`config.mk`:
```
export PLATFORM = asap7
export DESIGN_NAME = accum_arbiter_flat
export DESIGN_NICKNAME = d
export VERILOG_FILES = /design/src/rtl/accum_arbiter_if.sv /design/src/rtl/accum_arbiter.sv /design/src/flat_wrapper.sv
export SDC_FILE = /design/constraint.sdc
export NUM_CORES = 1
export LEC_CHECK = 0
export BUFFER_PORTS_ARGS = -buffer_cell BUFx2_ASAP7_75t_R
export CORE_MARGIN = 1
export CORE_UTILIZATION = 47
export CORNER = BC
export CTS_CLUSTER_DIAMETER = 30
export DETAILED_ROUTE_END_ITERATION = 8
export PLACE_DENSITY_LB_ADDON = 0.1
export SLEW_MARGIN = 20
export SYNTH_ARGS = -nofsm -noshare
export SYNTH_HDL_FRONTEND = slang
export SYNTH_SLANG_ARGS = --single-unit
```
`constraint.sdc`:
```
# times in ps, capacitances in fF
create_clock -name clk -period 170 [get_ports clk]
set_clock_uncertainty 5 [all_clocks]
set_input_delay 17 -clock clk [delete_from_list [all_inputs] [get_ports clk]]
set_output_delay 17 -clock clk [all_outputs]
set_load 2 [all_outputs]
```
`src/rtl/accum_arbiter_if.sv`:
```
// Requester streams and tagged result port shared by accum_arbiter and its environment.
// master drives requests and consumes results; slave is the arbiter side.
interface accum_arbiter_if #(
    parameter int unsigned NUM_REQ   = 4,
    parameter int unsigned IN_WIDTH  = 8,
    parameter int unsigned OUT_WIDTH = 16,
    parameter int unsigned ID_WIDTH  = $clog2(NUM_REQ),
    parameter int unsigned CNT_WIDTH = 8
) ();

    logic [NUM_REQ-1:0]          req_valid;
    logic [NUM_REQ-1:0]          req_last;
    logic [NUM_REQ*IN_WIDTH-1:0] req_data;
    logic [NUM_REQ-1:0]          req_ready;

    logic                        res_valid;
    logic                        res_ready;
    logic [OUT_WIDTH-1:0]        res_data;
    logic [ID_WIDTH-1:0]         res_id;
    logic [CNT_WIDTH-1:0]        res_count;

    modport master (
        output req_valid,
        output req_last,
        output req_data,
        output res_ready,
        input  req_ready,
        input  res_valid,
        input  res_data,
        input  res_id,
        input  res_count
    );

    modport slave (
        input  req_valid,
        input  req_last,
        input  req_data,
        input  res_ready,
        output req_ready,
        output res_valid,
        output res_data,
        output res_id,
        output res_count
    );

endinterface

```
`src/rtl/accum_arbiter.sv`:
```
// Round-robin sequencer sharing one registered accumulator between NUM_REQ packet requesters:
// grant, clear, stream beats, then return the tagged sum on a valid/ready result port.
module accum_arbiter #(
    parameter int unsigned NUM_REQ   = 4,
    parameter int unsigned IN_WIDTH  = 8,
    parameter int unsigned OUT_WIDTH = 16,
    parameter int unsigned ID_WIDTH  = $clog2(NUM_REQ),
    parameter int unsigned CNT_WIDTH = 8
) (
    input  logic                 clk,
    input  logic                 rst,
    accum_arbiter_if.slave       bus,
    output logic                 acc_clr,
    output logic                 acc_en,
    output logic [IN_WIDTH-1:0]  acc_data_in,
    input  logic [OUT_WIDTH-1:0] acc_data_out
);

    typedef enum logic [2:0] {
        StIdle,
        StClear,
        StStream,
        StDrain,
        StResult
    } state_e;

    state_e               state_q;
    logic [ID_WIDTH-1:0]  gnt_q;
    logic [ID_WIDTH-1:0]  ptr_q;
    logic [CNT_WIDTH-1:0] cnt_q;
    logic [NUM_REQ-1:0]   ready_q;
    logic                 clr_q;
    logic                 res_valid_q;
    logic [OUT_WIDTH-1:0] res_data_q;
    logic [ID_WIDTH-1:0]  res_id_q;
    logic [CNT_WIDTH-1:0] res_count_q;

    logic                 any_valid;
    logic [ID_WIDTH-1:0]  winner;
    logic [IN_WIDTH-1:0]  slice [NUM_REQ];
    logic                 gnt_valid;
    logic                 gnt_last;
    logic                 beat;
    logic [NUM_REQ-1:0]   gnt_onehot;

    for (genvar g = 0; g < NUM_REQ; g++) begin : g_slice
        assign slice[g] = bus.req_data[g*IN_WIDTH +: IN_WIDTH];
    end

    // Search upward from ptr+1 with wrap; the last requester visited is ptr itself.
    always_comb begin
        int unsigned idx;
        any_valid = 1'b0;
        winner    = '0;
        idx       = 0;
        for (int unsigned i = 1; i <= NUM_REQ; i++) begin
            idx = (32'(ptr_q) + i) % NUM_REQ;
            if (!any_valid && bus.req_valid[ID_WIDTH'(idx)]) begin
                any_valid = 1'b1;
                winner    = ID_WIDTH'(idx);
            end
        end
    end

    assign gnt_valid  = bus.req_valid[gnt_q];
    assign gnt_last   = bus.req_last[gnt_q];
    assign beat       = (state_q == StStream) && gnt_valid;
    assign gnt_onehot = NUM_REQ'(1) << gnt_q;

    assign acc_en      = beat;
    // The data mux follows gnt in every state but is forced quiet while reset is held.
    assign acc_data_in = rst ? slice[gnt_q] : '0;
    assign acc_clr     = clr_q;

    assign bus.req_ready = ready_q;
    assign bus.res_valid = res_valid_q;
    assign bus.res_data  = res_data_q;
    assign bus.res_id    = res_id_q;
    assign bus.res_count = res_count_q;

    always_ff @(posedge clk or negedge rst) begin
        if (!rst) begin
            state_q     <= StIdle;
            gnt_q       <= '0;
            ptr_q       <= ID_WIDTH'(NUM_REQ - 1);
            cnt_q       <= '0;
            ready_q     <= '0;
            clr_q       <= 1'b0;
            res_valid_q <= 1'b0;
            res_data_q  <= '0;
            res_id_q    <= '0;
            res_count_q <= '0;
        end else begin
            case (state_q)
                StIdle: begin
                    if (any_valid) begin
                        gnt_q   <= winner;
                        ptr_q   <= winner;
                        clr_q   <= 1'b1;
                        state_q <= StClear;
                    end
                end
                StClear: begin
                    clr_q   <= 1'b0;
                    cnt_q   <= '0;
                    ready_q <= gnt_onehot;
                    state_q <= StStream;
                end
                StStream: begin
                    if (beat) begin
                        cnt_q <= cnt_q + CNT_WIDTH'(1);
                        if (gnt_last) begin
                            ready_q <= '0;
                            state_q <= StDrain;
                        end
                    end
                end
                StDrain: begin
                    // The last beat landed in the accumulator on the previous edge.
                    res_data_q  <= acc_data_out;
                    res_id_q    <= gnt_q;
                    res_count_q <= cnt_q;
                    res_valid_q <= 1'b1;
                    state_q     <= StResult;
                end
                StResult: begin
                    if (bus.res_ready) begin
                        res_valid_q <= 1'b0;
                        state_q     <= StIdle;
                    end
                end
                default: begin
                    state_q <= StIdle;
                end
            endcase
        end
    end

endmodule

```
`src/flat_wrapper.sv`:
```
// flat-port wrapper written by rule: the top's interface ports become plain ports
module accum_arbiter_flat 
#(
    parameter int unsigned NUM_REQ   = 4,
    parameter int unsigned IN_WIDTH  = 8,
    parameter int unsigned OUT_WIDTH = 16,
    parameter int unsigned ID_WIDTH  = $clog2(NUM_REQ),
    parameter int unsigned CNT_WIDTH = 8
)
  (clk, rst, acc_clr, acc_en, acc_data_in, acc_data_out, bus_req_valid, bus_req_last, bus_req_data, bus_res_ready, bus_req_ready, bus_res_valid, bus_res_data, bus_res_id, bus_res_count);
  accum_arbiter_if #(.NUM_REQ(NUM_REQ), .IN_WIDTH(IN_WIDTH), .OUT_WIDTH(OUT_WIDTH), .ID_WIDTH(ID_WIDTH), .CNT_WIDTH(CNT_WIDTH)) bus_i ();
  input  logic clk;
  input  logic rst;
  output logic acc_clr;
  output logic acc_en;
  output logic [IN_WIDTH-1:0] acc_data_in;
  input  logic [OUT_WIDTH-1:0] acc_data_out;
  input wire logic [$bits(bus_i.req_valid)-1:0] bus_req_valid;
  input wire logic [$bits(bus_i.req_last)-1:0] bus_req_last;
  input wire logic [$bits(bus_i.req_data)-1:0] bus_req_data;
  input wire logic [$bits(bus_i.res_ready)-1:0] bus_res_ready;
  output wire logic [$bits(bus_i.req_ready)-1:0] bus_req_ready;
  output wire logic [$bits(bus_i.res_valid)-1:0] bus_res_valid;
  output wire logic [$bits(bus_i.res_data)-1:0] bus_res_data;
  output wire logic [$bits(bus_i.res_id)-1:0] bus_res_id;
  output wire logic [$bits(bus_i.res_count)-1:0] bus_res_count;
  assign bus_i.req_valid = bus_req_valid;
  assign bus_i.req_last = bus_req_last;
  assign bus_i.req_data = bus_req_data;
  assign bus_i.res_ready = bus_res_ready;
  assign bus_req_ready = bus_i.req_ready;
  assign bus_res_valid = bus_i.res_valid;
  assign bus_res_data = bus_i.res_data;
  assign bus_res_id = bus_i.res_id;
  assign bus_res_count = bus_i.res_count;
  accum_arbiter #(.NUM_REQ(NUM_REQ), .IN_WIDTH(IN_WIDTH), .OUT_WIDTH(OUT_WIDTH), .ID_WIDTH(ID_WIDTH), .CNT_WIDTH(CNT_WIDTH)) u_core (.clk(clk), .rst(rst), .bus(bus_i), .acc_clr(acc_clr), .acc_en(acc_en), .acc_data_in(acc_data_in), .acc_data_out(acc_data_out));
endmodule
```
==> results of run 1 <==
[how the worst min path moves through the flow]
stage / from / to / slack (ps) / cells past startpoint
after floorplan: rst / u_core.ptr_q[0] / -14 / 0
after global placement: rst / u_core.bus.req_ready[3] / 17 / 1
after detailed placement: rst / u_core.bus.req_ready[3] / 17 / 1
after CTS: acc_data_out[3] / u_core.bus.res_data[3] / 2 / 4
after global routing: acc_data_out[10] / u_core.bus.res_data[10] / 1 / 4
final: acc_data_out[10] / u_core.bus.res_data[10] / 3 / 4
[worst max-delay path, cell delays in order (launching register included)]
cell and delay, ps:
DFFASRHQNx1 60, BUFx6f 22, AND2x2 16, AO21x1 15
OR2x2 15, OA211x2 24, BUFx3 14
[per-layer routing]
metal	part of all wire (%)	routed length, um
M2	34	295
M3	51	442
M4	8.7	75
M5	5.3	46
M6	0	0
M7	0	0
[kinds of logic (layout without fill, tap and decap cells)]
group / Yosys count / count (layout) / synth area share [%]
flops: 47 / 47 / 45.2
buf+inv: 61 / 219 / 8.46
simple gates: 97 / 97 / 22.0
compound gates: 91 / 91 / 24.3
other cells: 1 / 47 / 0.111
[per-stage QoR]
| step | total power [W] | TNS (ps) | setup WS (ps) | hold slack [ps] |
|---|---|---|---|---|
| floorplan | 0.00180 | -153 | -13.1 | -13.8 |
| global placement | 0.00224 | -203 | -12.0 | 17.4 |
| detailed placement | 0.00226 | -266 | -17.4 | 17.4 |
| CTS | 0.00257 | -887 | -60.9 | 2.41 |
| global route | 0.00270 | -1033 | -67.4 | 1.49 |
| finish | 0.00260 | -895 | -60.7 | 2.99 |
[where the power goes]
group          internal [W]  switching [W]
clock             0.0000796       0.000137
sequential         0.000631      0.0000799
combinational      0.000921       0.000756
[cell usage in the layout, fill, tap and decap left out, types with 3 or more instances in the layout]
| master | count |
|---|---|
| OAI21x1 | 5 |
| BUFx6f | 9 |
| INVx1 | 41 |
| TIEHIx1 | 47 |
| NAND2x1 | 17 |
| AO21x1 | 45 |
| AND2x2 | 35 |
| DFFASRHQNx1 | 47 |
| BUFx2 | 117 |
| AOI211x1 | 4 |
| AO32x1 | 5 |
| AND3x1 | 5 |
| OR2x2 | 14 |
| OR3x1 | 7 |
| BUFx3 | 41 |
| OA21x2 | 13 |
| OR4x1 | 4 |
| INVx2 | 3 |
| OA211x2 | 15 |
| NOR2x1 | 7 |
[sequential cells by signal, indices dropped and copies added (netlist names)]
| name | cells |
|---|---|
| u_core.cnt_q | 8 |
| u_core.bus.req_ready | 4 |
| u_core.gnt_q | 2 |
| u_core.bus.res_valid | 1 |
| u_core.ptr_q | 2 |
| u_core.acc_clr | 1 |
| u_core.bus.res_id | 2 |
| u_core.bus.res_count | 8 |
| u_core.state_q | 3 |
| u_core.bus.res_data | 16 |
[final cells by class]
| class | count | area (um2) |
|---|---|---|
| sequential | 47 | 17.8 |
| inverter | 46 | 2.13 |
| tie | 47 | 2.06 |
| multi-input combinational | 188 | 18.5 |
| tap | 66 | 1.92 |
| clock buffer | 7 | 0.612 |
| clock inverter | 1 | 0.102 |
| fill | 486 | 24.5 |
| timing repair buffer | 165 | 13.6 |
[timing repair]
item | in CTS | in global routing
endpoints found under the setup margin | 21 | 46
gates cloned | 2 | 2
endpoints found under the hold margin | 49 | 0
setup buffers | 7 | 5
gates resized for setup | 16 | 13
hold buffers | 21 | 0
pin swaps | 8 | 10
==> summary.md, run 1 <==
| Metric | Value |
|---|---|
| Initial DRC count | `a little over 90` |
| Main flop type after synthesis | `DFFASRHQNx1` |
| Reg2reg start | `u_core.gnt_q[1]` |
| Clock tree sinks | `47` |
| Num ports | `100` |
| Crit Path Max Fanout | `8` |
| Clock transition at path regs | `32 ps` |
| TritonCTS clock tree | `done` |
| Clock tree buffer depth | `2` |
| Post-synth top area share | `45.2%` |
| Synthesized area per cell | `0.133 um2` |
| Synth warnings | `1` |
| CTS Buf Count | `5` |
| GR Overflow Total | `0` |
| M3 Use GR | `18.9%` |
| Leak Pwr | `31.1 nW` |
| Worst Path Arrival | `209 ps` |
| GRT Util Overall | `under 10%` |
| Worst EP required | `approximately 150 ps` |
| Die Area | `125 um2` |
| H-Tree Depth | `2` |
| Reg2reg path depth | `8` |
| Post-synthesis async set-or-reset flop share | `100%` |
| M4 Track Usage GR | `3.28%` |
| Global-route wire length before repair | `1.41 mm` |
| Seq cells post-synth | `47` |
| Starting Density | `48.5%` |
| Unrepaired setup endpoints after global routing | `true` |
| Nets | `about 560` |
| Worst R2R End | `u_core.state_q[0]` |
| Share of layout cells above drive strength 1 | `between 50% and 60%` |
| Critical Path End Type | `output pin` |
| Drt first pass iters | `2` |
| Core box area | `approximately 81 um2` |
| Post-Synthesis Cell Area | `around 39 um2` |
| Final period util | `136%` |
| Vias | `around 3,400` |
| Crit. Startpoint | `u_core.gnt_q[1]` |
| GPL Wtd Cong | `between 0.5 and 0.6` |
| Synth cell types | `28` |
| WL/cell | `~1.5 um` |
| Most common cell in the netlist | `DFFASRHQNx1` |
| Startpoint types | `flip-flop` |
| Commonest cells post-synth | `DFFASRHQNx1, AO21x1, INVx1` |
| Num rows | `33` |
| HPWL Detailed | `643 um` |
| DRT Wirelength | `860 um` |
| Detailed-route DRC error count | `0` |
| Slew @ Worst Pin | `58.1 ps` |
| Die Wd | `between 10 and 15 um` |
| Cell Pwr Density | `45,900 mW/mm2` |
| Antenna diodes | `0` |
| Post-route setup slack | `-60.7 ps` |
| Vias per inst | `5.93` |
| Fmax | `4330 MHz` |
| Inst Count DP | `526` |
| Largest net degree at the start of global routing | `27` |
| Area post-placement | `about 53 um2` |
| Hold/Removal Path Class | `input pin to flip-flop` |
| Final core utilization | `69.8%` |
| Layout area overhead | `43.9%` |
| Post-Syn Instances | `297` |
| Post-layout minimum cycle time | `roughly 230 ps` |
| IO Port Bufs | `99` |
| Leading area contributor after synthesis | `DFFASRHQNx1` |
| Max Cap Viol | `0` |
| Clock insertion delay at the later pin of the skew report | `41 ps` |
| Final hold vios | `0` |
| Antenna-violating nets left | `0` |
| Top Usage Layer GRT | `M3` |
| Status | `finished, violations left` |
| Final setup fails | `22` |
| Seq/Total Area, Yosys | `between 40% and 50%` |
| Dominant cells by area after synthesis | `DFFASRHQNx1, AO21x1, AND2x2` |
| CP Class | `flip-flop to output pin` |
| Critical path endpoint | `acc_data_in[2]` |
| Post-Layout Cell Count | `567` |
| Failing checks | `setup timing` |
| R2R Setup Slk | `-34 ps` |
| Post-Layout Inst Area | `around 57 um2` |
| CTS root buf | `BUFx2` |
| GR Util M2 | `16.2%` |
| Final slew viol count | `0` |
| Slew headroom | `81.9%` |
| Die height | `around 11 um` |
| VDD IR max | `12,400 uV` |
| Vias in the first global route | `3,426` |
(Power assumes the default switching activity.)
==> run 2, diff against run 1 <==
--- a/config.mk
+++ b/config.mk
@@ -6,7 +6,7 @@
 export NUM_CORES = 1
 export LEC_CHECK = 0
 export BUFFER_PORTS_ARGS = -buffer_cell BUFx2_ASAP7_75t_R
-export CORE_MARGIN = 1
+export CORE_MARGIN = 2
 export CORE_UTILIZATION = 47
 export CORNER = BC
 export CTS_CLUSTER_DIAMETER = 30
==> summary.md, run 2 (synthesized netlist as in run 1, its figures left out) <==
| Metric | Value |
|---|---|
| Fmax | `4290 MHz (-0.91%)` |
| Fillers | `459 (-5.6%)` |
| Largest net degree at the start of global routing | `25 (-7.4%)` |
| Clock tree buffer depth | `2 (unchanged)` |
| Failing checks | `setup timing` |
| Nets | `578 (+3.4%)` |
| Post-Layout Inst Area | `60.2 um2 (+6.0%)` |
| Final period util | `137% (+1.2 points)` |
| Post-layout minimum cycle time | `233 ps (+2.11 ps)` |
| Leak Pwr | `34.8 nW (+12%)` |
| Crit Path Max Fanout | `11 (+3)` |
| Post-route setup slack | `-62.8 ps (-2.11 ps)` |
| Final setup fails | `43 (+95%)` |
| Slew headroom | `80.3% (-1.6 points)` |
| DRT Wirelength | `1.06 mm (+23%)` |
| Vias per inst | `5.94 (about the same)` |
| Max Cap Viol | `0 (unchanged)` |
| Global-route wire length before repair | `1.58 mm (+12%)` |
| Unrepaired setup endpoints after global routing | `true` |
| Core box area | `80.8 um2 (-0.59%)` |
| FF+latch area | `17.8 um2 (unchanged)` |
| WL/cell | `1.80 um (+19%)` |
| Slew @ Worst Pin | `63.2 ps (+5.08 ps)` |
| CP bufs+invs | `2 (unchanged)` |
| Drt first pass iters | `3 (+1)` |
| H-Tree Depth | `2 (unchanged)` |
| Critical path cell sequence | `BUFx6f -> AND2x2 -> AO21x1 -> OR2x2 -> OA211x2 -> BUFx3` |
| Slowest cell on crit path | `DFFASRHQNx1` |
| Hold/Removal Path Class | `input pin to flip-flop` |
| DP Worst Slack | `-17.9 ps (-0.457 ps)` |
| Clock insertion delay at the later pin of the skew report | `41 ps (about the same)` |
| Die height | `13.2 um (+18%)` |
| Critical Path End Type | `output pin` |
| CTS root buf | `BUFx2` |
| Family with the most delay on the worst path | `flip-flops` |
| Area post-placement | `52.9 um2 (+0.61%)` |
| Final slew viol count | `0 (unchanged)` |
| Cell Pwr Density | `46,300 mW/mm2 (+0.84%)` |
| Vias | `3,480 (+3.4%)` |
| Starting Density | `48.8% (+0.29 points)` |
| Share of layout cells above drive strength 1 | `55.6% (+2.7 points)` |
| Most common cell after layout, fill and taps aside | `BUFx2` |
| Slowest cell delay on critical path | `58 ps (-2 ps)` |
| GR Overflow Total | `0 (unchanged)` |
| Worst EP required | `148 ps (about the same)` |
| Layout area overhead | `52.5%` |
| Clock transition at path regs | `32 ps (about the same)` |
| Max reg flops | `16 (unchanged)` |
| Initial DRC count | `88 (-3.3%)` |
| Detailed-route DRC error count | `0 (unchanged)` |
| VDD IR max | `12,500 uV (+0.81%)` |
| Die Area | `173 um2 (+39%)` |
| Most frequent cells in the layout | `BUFx2, DFFASRHQNx1, TIEHIx1` |
| Final hold vios | `0 (unchanged)` |
| Antenna-violating nets left | `0 (unchanged)` |
| Antenna diodes | `0 (unchanged)` |
| TritonCTS clock tree | `done` |
| GRT Util Overall | `6.84% (-1.6 points)` |
| Vias in the first global route | `3,259 (-4.9%)` |
| CP Class | `flip-flop to output pin` |
| Startpoint types | `flip-flop` |
| Die Wd | `13.2 um (+18%)` |
| Num ports | `100 (unchanged)` |
| IO Port Bufs | `99 (unchanged)` |
| Num rows | `33 (unchanged)` |
| Clock tree sinks | `47 (unchanged)` |
| CTS Buf Count | `5 (unchanged)` |
| GPL Wtd Cong | `0.533 (+1.0%)` |
| HPWL Detailed | `746 um (+16%)` |
| Final core utilization | `74.4% (+4.6 points)` |
| Footprint of the multi-input gates | `19.8 um2 (+6.9%)` |
| Status | `finished, violations left` |
| Worst Path Arrival | `211 ps (+2 ps)` |
-- run 2: what timing repair did --
item | 4_1_cts | 5_1_grt
hold endpoints to repair | 62 | 15
hold buffers | 19 | 15
cloned | 3 | 2
resized for setup | 25 | 35
pin swaps | 10 | 27
setup buffers | 7 | 5
setup endpoints to repair | 29 | 52
-- run 2: worst paths after layout --
| kind | from | endpoint | slack [ps] | depth (start not counted) |
|---|---|---|---|---|
| max | u_core.gnt_q[1] | acc_data_in[6] | -63 | 6 |
| min reg2reg | u_core.acc_clr | u_core.acc_clr | 36 | 1 |
| max in group asynchronous | rst | u_core.ptr_q[0] | 114 | 3 |
| min | acc_data_out[0] | u_core.bus.res_data[0] | 4 | 4 |
| max reg2reg | u_core.gnt_q[1] | u_core.cnt_q[1] | -39 | 8 |
| min in group asynchronous | rst | u_core.bus.res_data[15] | 4 | 3 |
-- run 2: per-stage QoR --
step	hold slack (ps)	std cells	power [W]	TNS [ps]
finish	3.67	586	0.00278	-1086
global route	1.20	586	0.00289	-1349
CTS	1.52	566	0.00265	-1002
detailed placement	31.4	529	0.00229	-311
global placement	31.0	529	0.00227	-245
floorplan	-13.8	343	0.00180	-153
-- run 2: where the power goes --
part / switching [W] / internal, W
Clock: 0.000139 / 0.0000973
Combinational: 0.000818 / 0.00102
Sequential: 0.0000775 / 0.000631
Total: 0.00103 / 0.00175
-- run 2: layer usage --
metal	routed length, um	vias to the layer above	GRT usage (%)	share of wire [%]
M3	547	224	13.9	52
M2	321	1812	12.7	30
M6	0	0	0	0
M7	0	-	0	0
M1	-	1373	-	-
M5	75	0	3.66	7.1
M4	110	71	3.26	10
-- run 2: tightest hold or removal path, delay by kind of cell --
family / cells / cell delay, ps
buffers and inverters: 2 / 23
AND/OR/NAND/NOR: 1 / 12
AO/OA/AOI/OAI: 1 / 12
-- run 2: area by class of cell --
type	instances	share of cell area [%]
Inverter	46	3.51
Sequential cell	47	29.6
Tie cell	47	3.42
Clock buffer	7	1.19
Tap cell	66	3.20
Clock inverter	1	0.145
Timing Repair Buffer	184	26.0
Multi-Input combinational cell	188	33.0
==> run 3, diff against run 2 <==
--- a/config.mk
+++ b/config.mk
@@ -12,6 +12,7 @@
 export CTS_CLUSTER_DIAMETER = 30
 export DETAILED_ROUTE_END_ITERATION = 8
 export PLACE_DENSITY_LB_ADDON = 0.1
+export SKIP_LAST_GASP = 1
 export SLEW_MARGIN = 20
 export SYNTH_ARGS = -nofsm -noshare
 export SYNTH_HDL_FRONTEND = slang
==> summary.md, run 3 (synthesized netlist as in run 1, its figures left out) <==
| Metric | Value |
|---|---|
| Status | `finished, violations left` |
| Failing checks | `setup timing` |
| Antenna diodes | `0 (unchanged)` |
| Detailed-route DRC error count | `0 (unchanged)` |
| Most common cell after layout, fill and taps aside | `BUFx2` |
| Worst R2R End | `u_core.cnt_q[3]` |
| DRT Wirelength | `1.06 mm (about the same)` |
| Clock insertion delay at the later pin of the skew report | `41 ps (about the same)` |
| GR Overflow Total | `0 (unchanged)` |
| WL/cell | `1.80 um (about the same)` |
| Area post-placement | `52.9 um2 (unchanged)` |
| Leak Pwr | `34.4 nW (-1.3%)` |
| Num ports | `100 (unchanged)` |
| VDD IR max | `11,800 uV (-5.9%)` |
| Clock tree sinks | `47 (unchanged)` |
| CTS root buf | `BUFx2` |
| Crit Path Max Fanout | `11 (unchanged)` |
| DP Worst Slack | `-17.9 ps (unchanged)` |
| Largest net degree at the start of global routing | `25 (unchanged)` |
| Clock tree buffer depth | `2 (unchanged)` |
| Nets | `579 (+0.17%)` |
| Global-route wire length before repair | `1.56 mm (-0.95%)` |
| Slew headroom | `81.0% (+0.77 points)` |
| Starting Density | `48.8% (unchanged)` |
| Post-layout minimum cycle time | `233 ps (+0.430 ps)` |
| Wl on M2 | `320 um (-0.31%)` |
| Layout area overhead | `51.8%` |
| GPL Wtd Cong | `0.533 (unchanged)` |
| Final setup fails | `43 (unchanged)` |
| Post-route setup slack | `-63.3 ps (-0.430 ps)` |
| Fmax | `4290 MHz (-0.18%)` |
| Most frequent cells in the layout | `BUFx2, DFFASRHQNx1, TIEHIx1` |
| Final period util | `137% (+0.25 points)` |
| Vias per inst | `5.90 (-0.60%)` |
| Worst Path Arrival | `211 ps (about the same)` |
| WL M3 | `535 um (-2.2%)` |
| Final hold vios | `0 (unchanged)` |
| Max reg flops | `16 (unchanged)` |
| Initial DRC count | `102 (+16%)` |
| Reg2reg path depth | `8 (unchanged)` |
| Die height | `13.2 um (unchanged)` |
| Worst EP required | `148 ps (about the same)` |
| Vias | `3,465 (-0.43%)` |
| Critical Path End Type | `output pin` |
| Final slew viol count | `0 (unchanged)` |
| Antenna-violating nets left | `0 (unchanged)` |
| Reg2reg start | `u_core.gnt_q[1]` |
| Vias in the first global route | `3,244 (-0.46%)` |
| Share of layout cells above drive strength 1 | `55.5% (-0.11 points)` |
| Drt first pass iters | `4 (+1)` |
| CTS Buf Count | `5 (unchanged)` |
| Die Area | `173 um2 (unchanged)` |
| Num rows | `33 (unchanged)` |
| Max Cap Viol | `0 (unchanged)` |
| H-Tree Depth | `2 (unchanged)` |
| R2R Setup Slk | `-38 ps (about the same)` |
| M4 wire len | `118 um (+7.3%)` |
| Hold/Removal Path Class | `input pin to asynchronous set/reset pin` |
| Clock transition at path regs | `32 ps (about the same)` |
| Unrepaired setup endpoints after global routing | `true` |
| HPWL Detailed | `746 um (unchanged)` |
| Core box area | `80.8 um2 (unchanged)` |
| Min Hold Slack | `6.02 ps (+2.35 ps)` |
| Die Wd | `13.2 um (unchanged)` |
| TritonCTS clock tree | `done` |
| Post-Layout Inst Area | `59.9 um2 (-0.46%)` |
| CP Class | `flip-flop to output pin` |
| Startpoint types | `flip-flop` |
| Slew @ Worst Pin | `60.7 ps (-2.47 ps)` |
| IO Port Bufs | `99 (unchanged)` |
| GRT Util Overall | `6.75% (-0.086 points)` |
| Cell Pwr Density | `46,000 mW/mm2 (-0.52%)` |
[run 3: changes by cell type in the layout (fill, tap and decap cells not counted), sizes merged]
cell and delta:
BUF +1
[run 3: timing repair]
| item | 4_1_cts | 5_1_grt |
|---|---|---|
| cloned | 3 | 2 |
| pin swaps | 9 | 27 |
| hold buffers | 19 | 16 |
| gates resized for setup | 12 | 35 |
| setup buffers | 7 | 4 |
| endpoints found under the hold margin | 62 | 16 |
| endpoints found under the setup margin | 29 | 52 |
[run 3: power breakdown]
group	total, W	internal, W	switching [W]
Clock	0.000235	0.0000973	0.000138
Sequential	0.000709	0.000631	0.0000784
Combinational	0.00181	0.00100	0.000812
Total	0.00276	0.00173	0.00103
[run 3: worst max-delay path, stage by stage, from the launching register on]
cell	delay, ps
DFFASRHQNx1	58
BUFx6f	22
AND2x2	17
AO21x1	15
OR2x2	15
OA211x2	24
BUFx2	16
[run 3: how the worst max path moves through the flow]
stage | slack [ps] | from | depth (start not counted) | end
floorplan | -13 | u_core.gnt_q[1] | 6 | u_core.cnt_q[7]
global placement | -15 | u_core.gnt_q[1] | 6 | acc_data_in[2]
detailed placement | -18 | u_core.gnt_q[1] | 6 | acc_data_in[1]
CTS | -63 | u_core.gnt_q[1] | 6 | acc_data_in[0]
global route | -73 | u_core.gnt_q[1] | 6 | acc_data_in[2]
finish | -63 | u_core.gnt_q[1] | 6 | acc_data_in[2]
[run 3: per-stage QoR]
step	power (W)	std cells	util (%)	setup TNS [ps]
detailed placement	0.00229	529	65.5	-311
finish	0.00276	587	74.1	-1075
global route	0.00286	587	74.1	-1359
floorplan	0.00180	343	-	-153
global placement	0.00227	529	65.5	-245
CTS	0.00262	566	69.8	-1069
[run 3: metal layers]
| metal | share of wire [%] | global-route usage, % | vias up |
|---|---|---|---|
| M2 | 30 | 12.6 | 1792 |
| M7 | 0 | 0 | - |
| M1 | - | - | 1375 |
| M4 | 11 | 3.26 | 76 |
| M5 | 7.8 | 3.48 | 0 |
| M6 | 0 | 0 | 0 |
| M3 | 51 | 13.8 | 222 |
[run 3: area by class of cell]
class	instances	area, um2
clock buffers	7	0.714
clock inverters	1	0.0875
fillers	449	20.9
inverters	46	2.11
multi-input cells	188	19.7
flip-flops and latches	47	17.8
well taps	66	1.92
tie cells	47	2.06
repair buffers	185	15.5
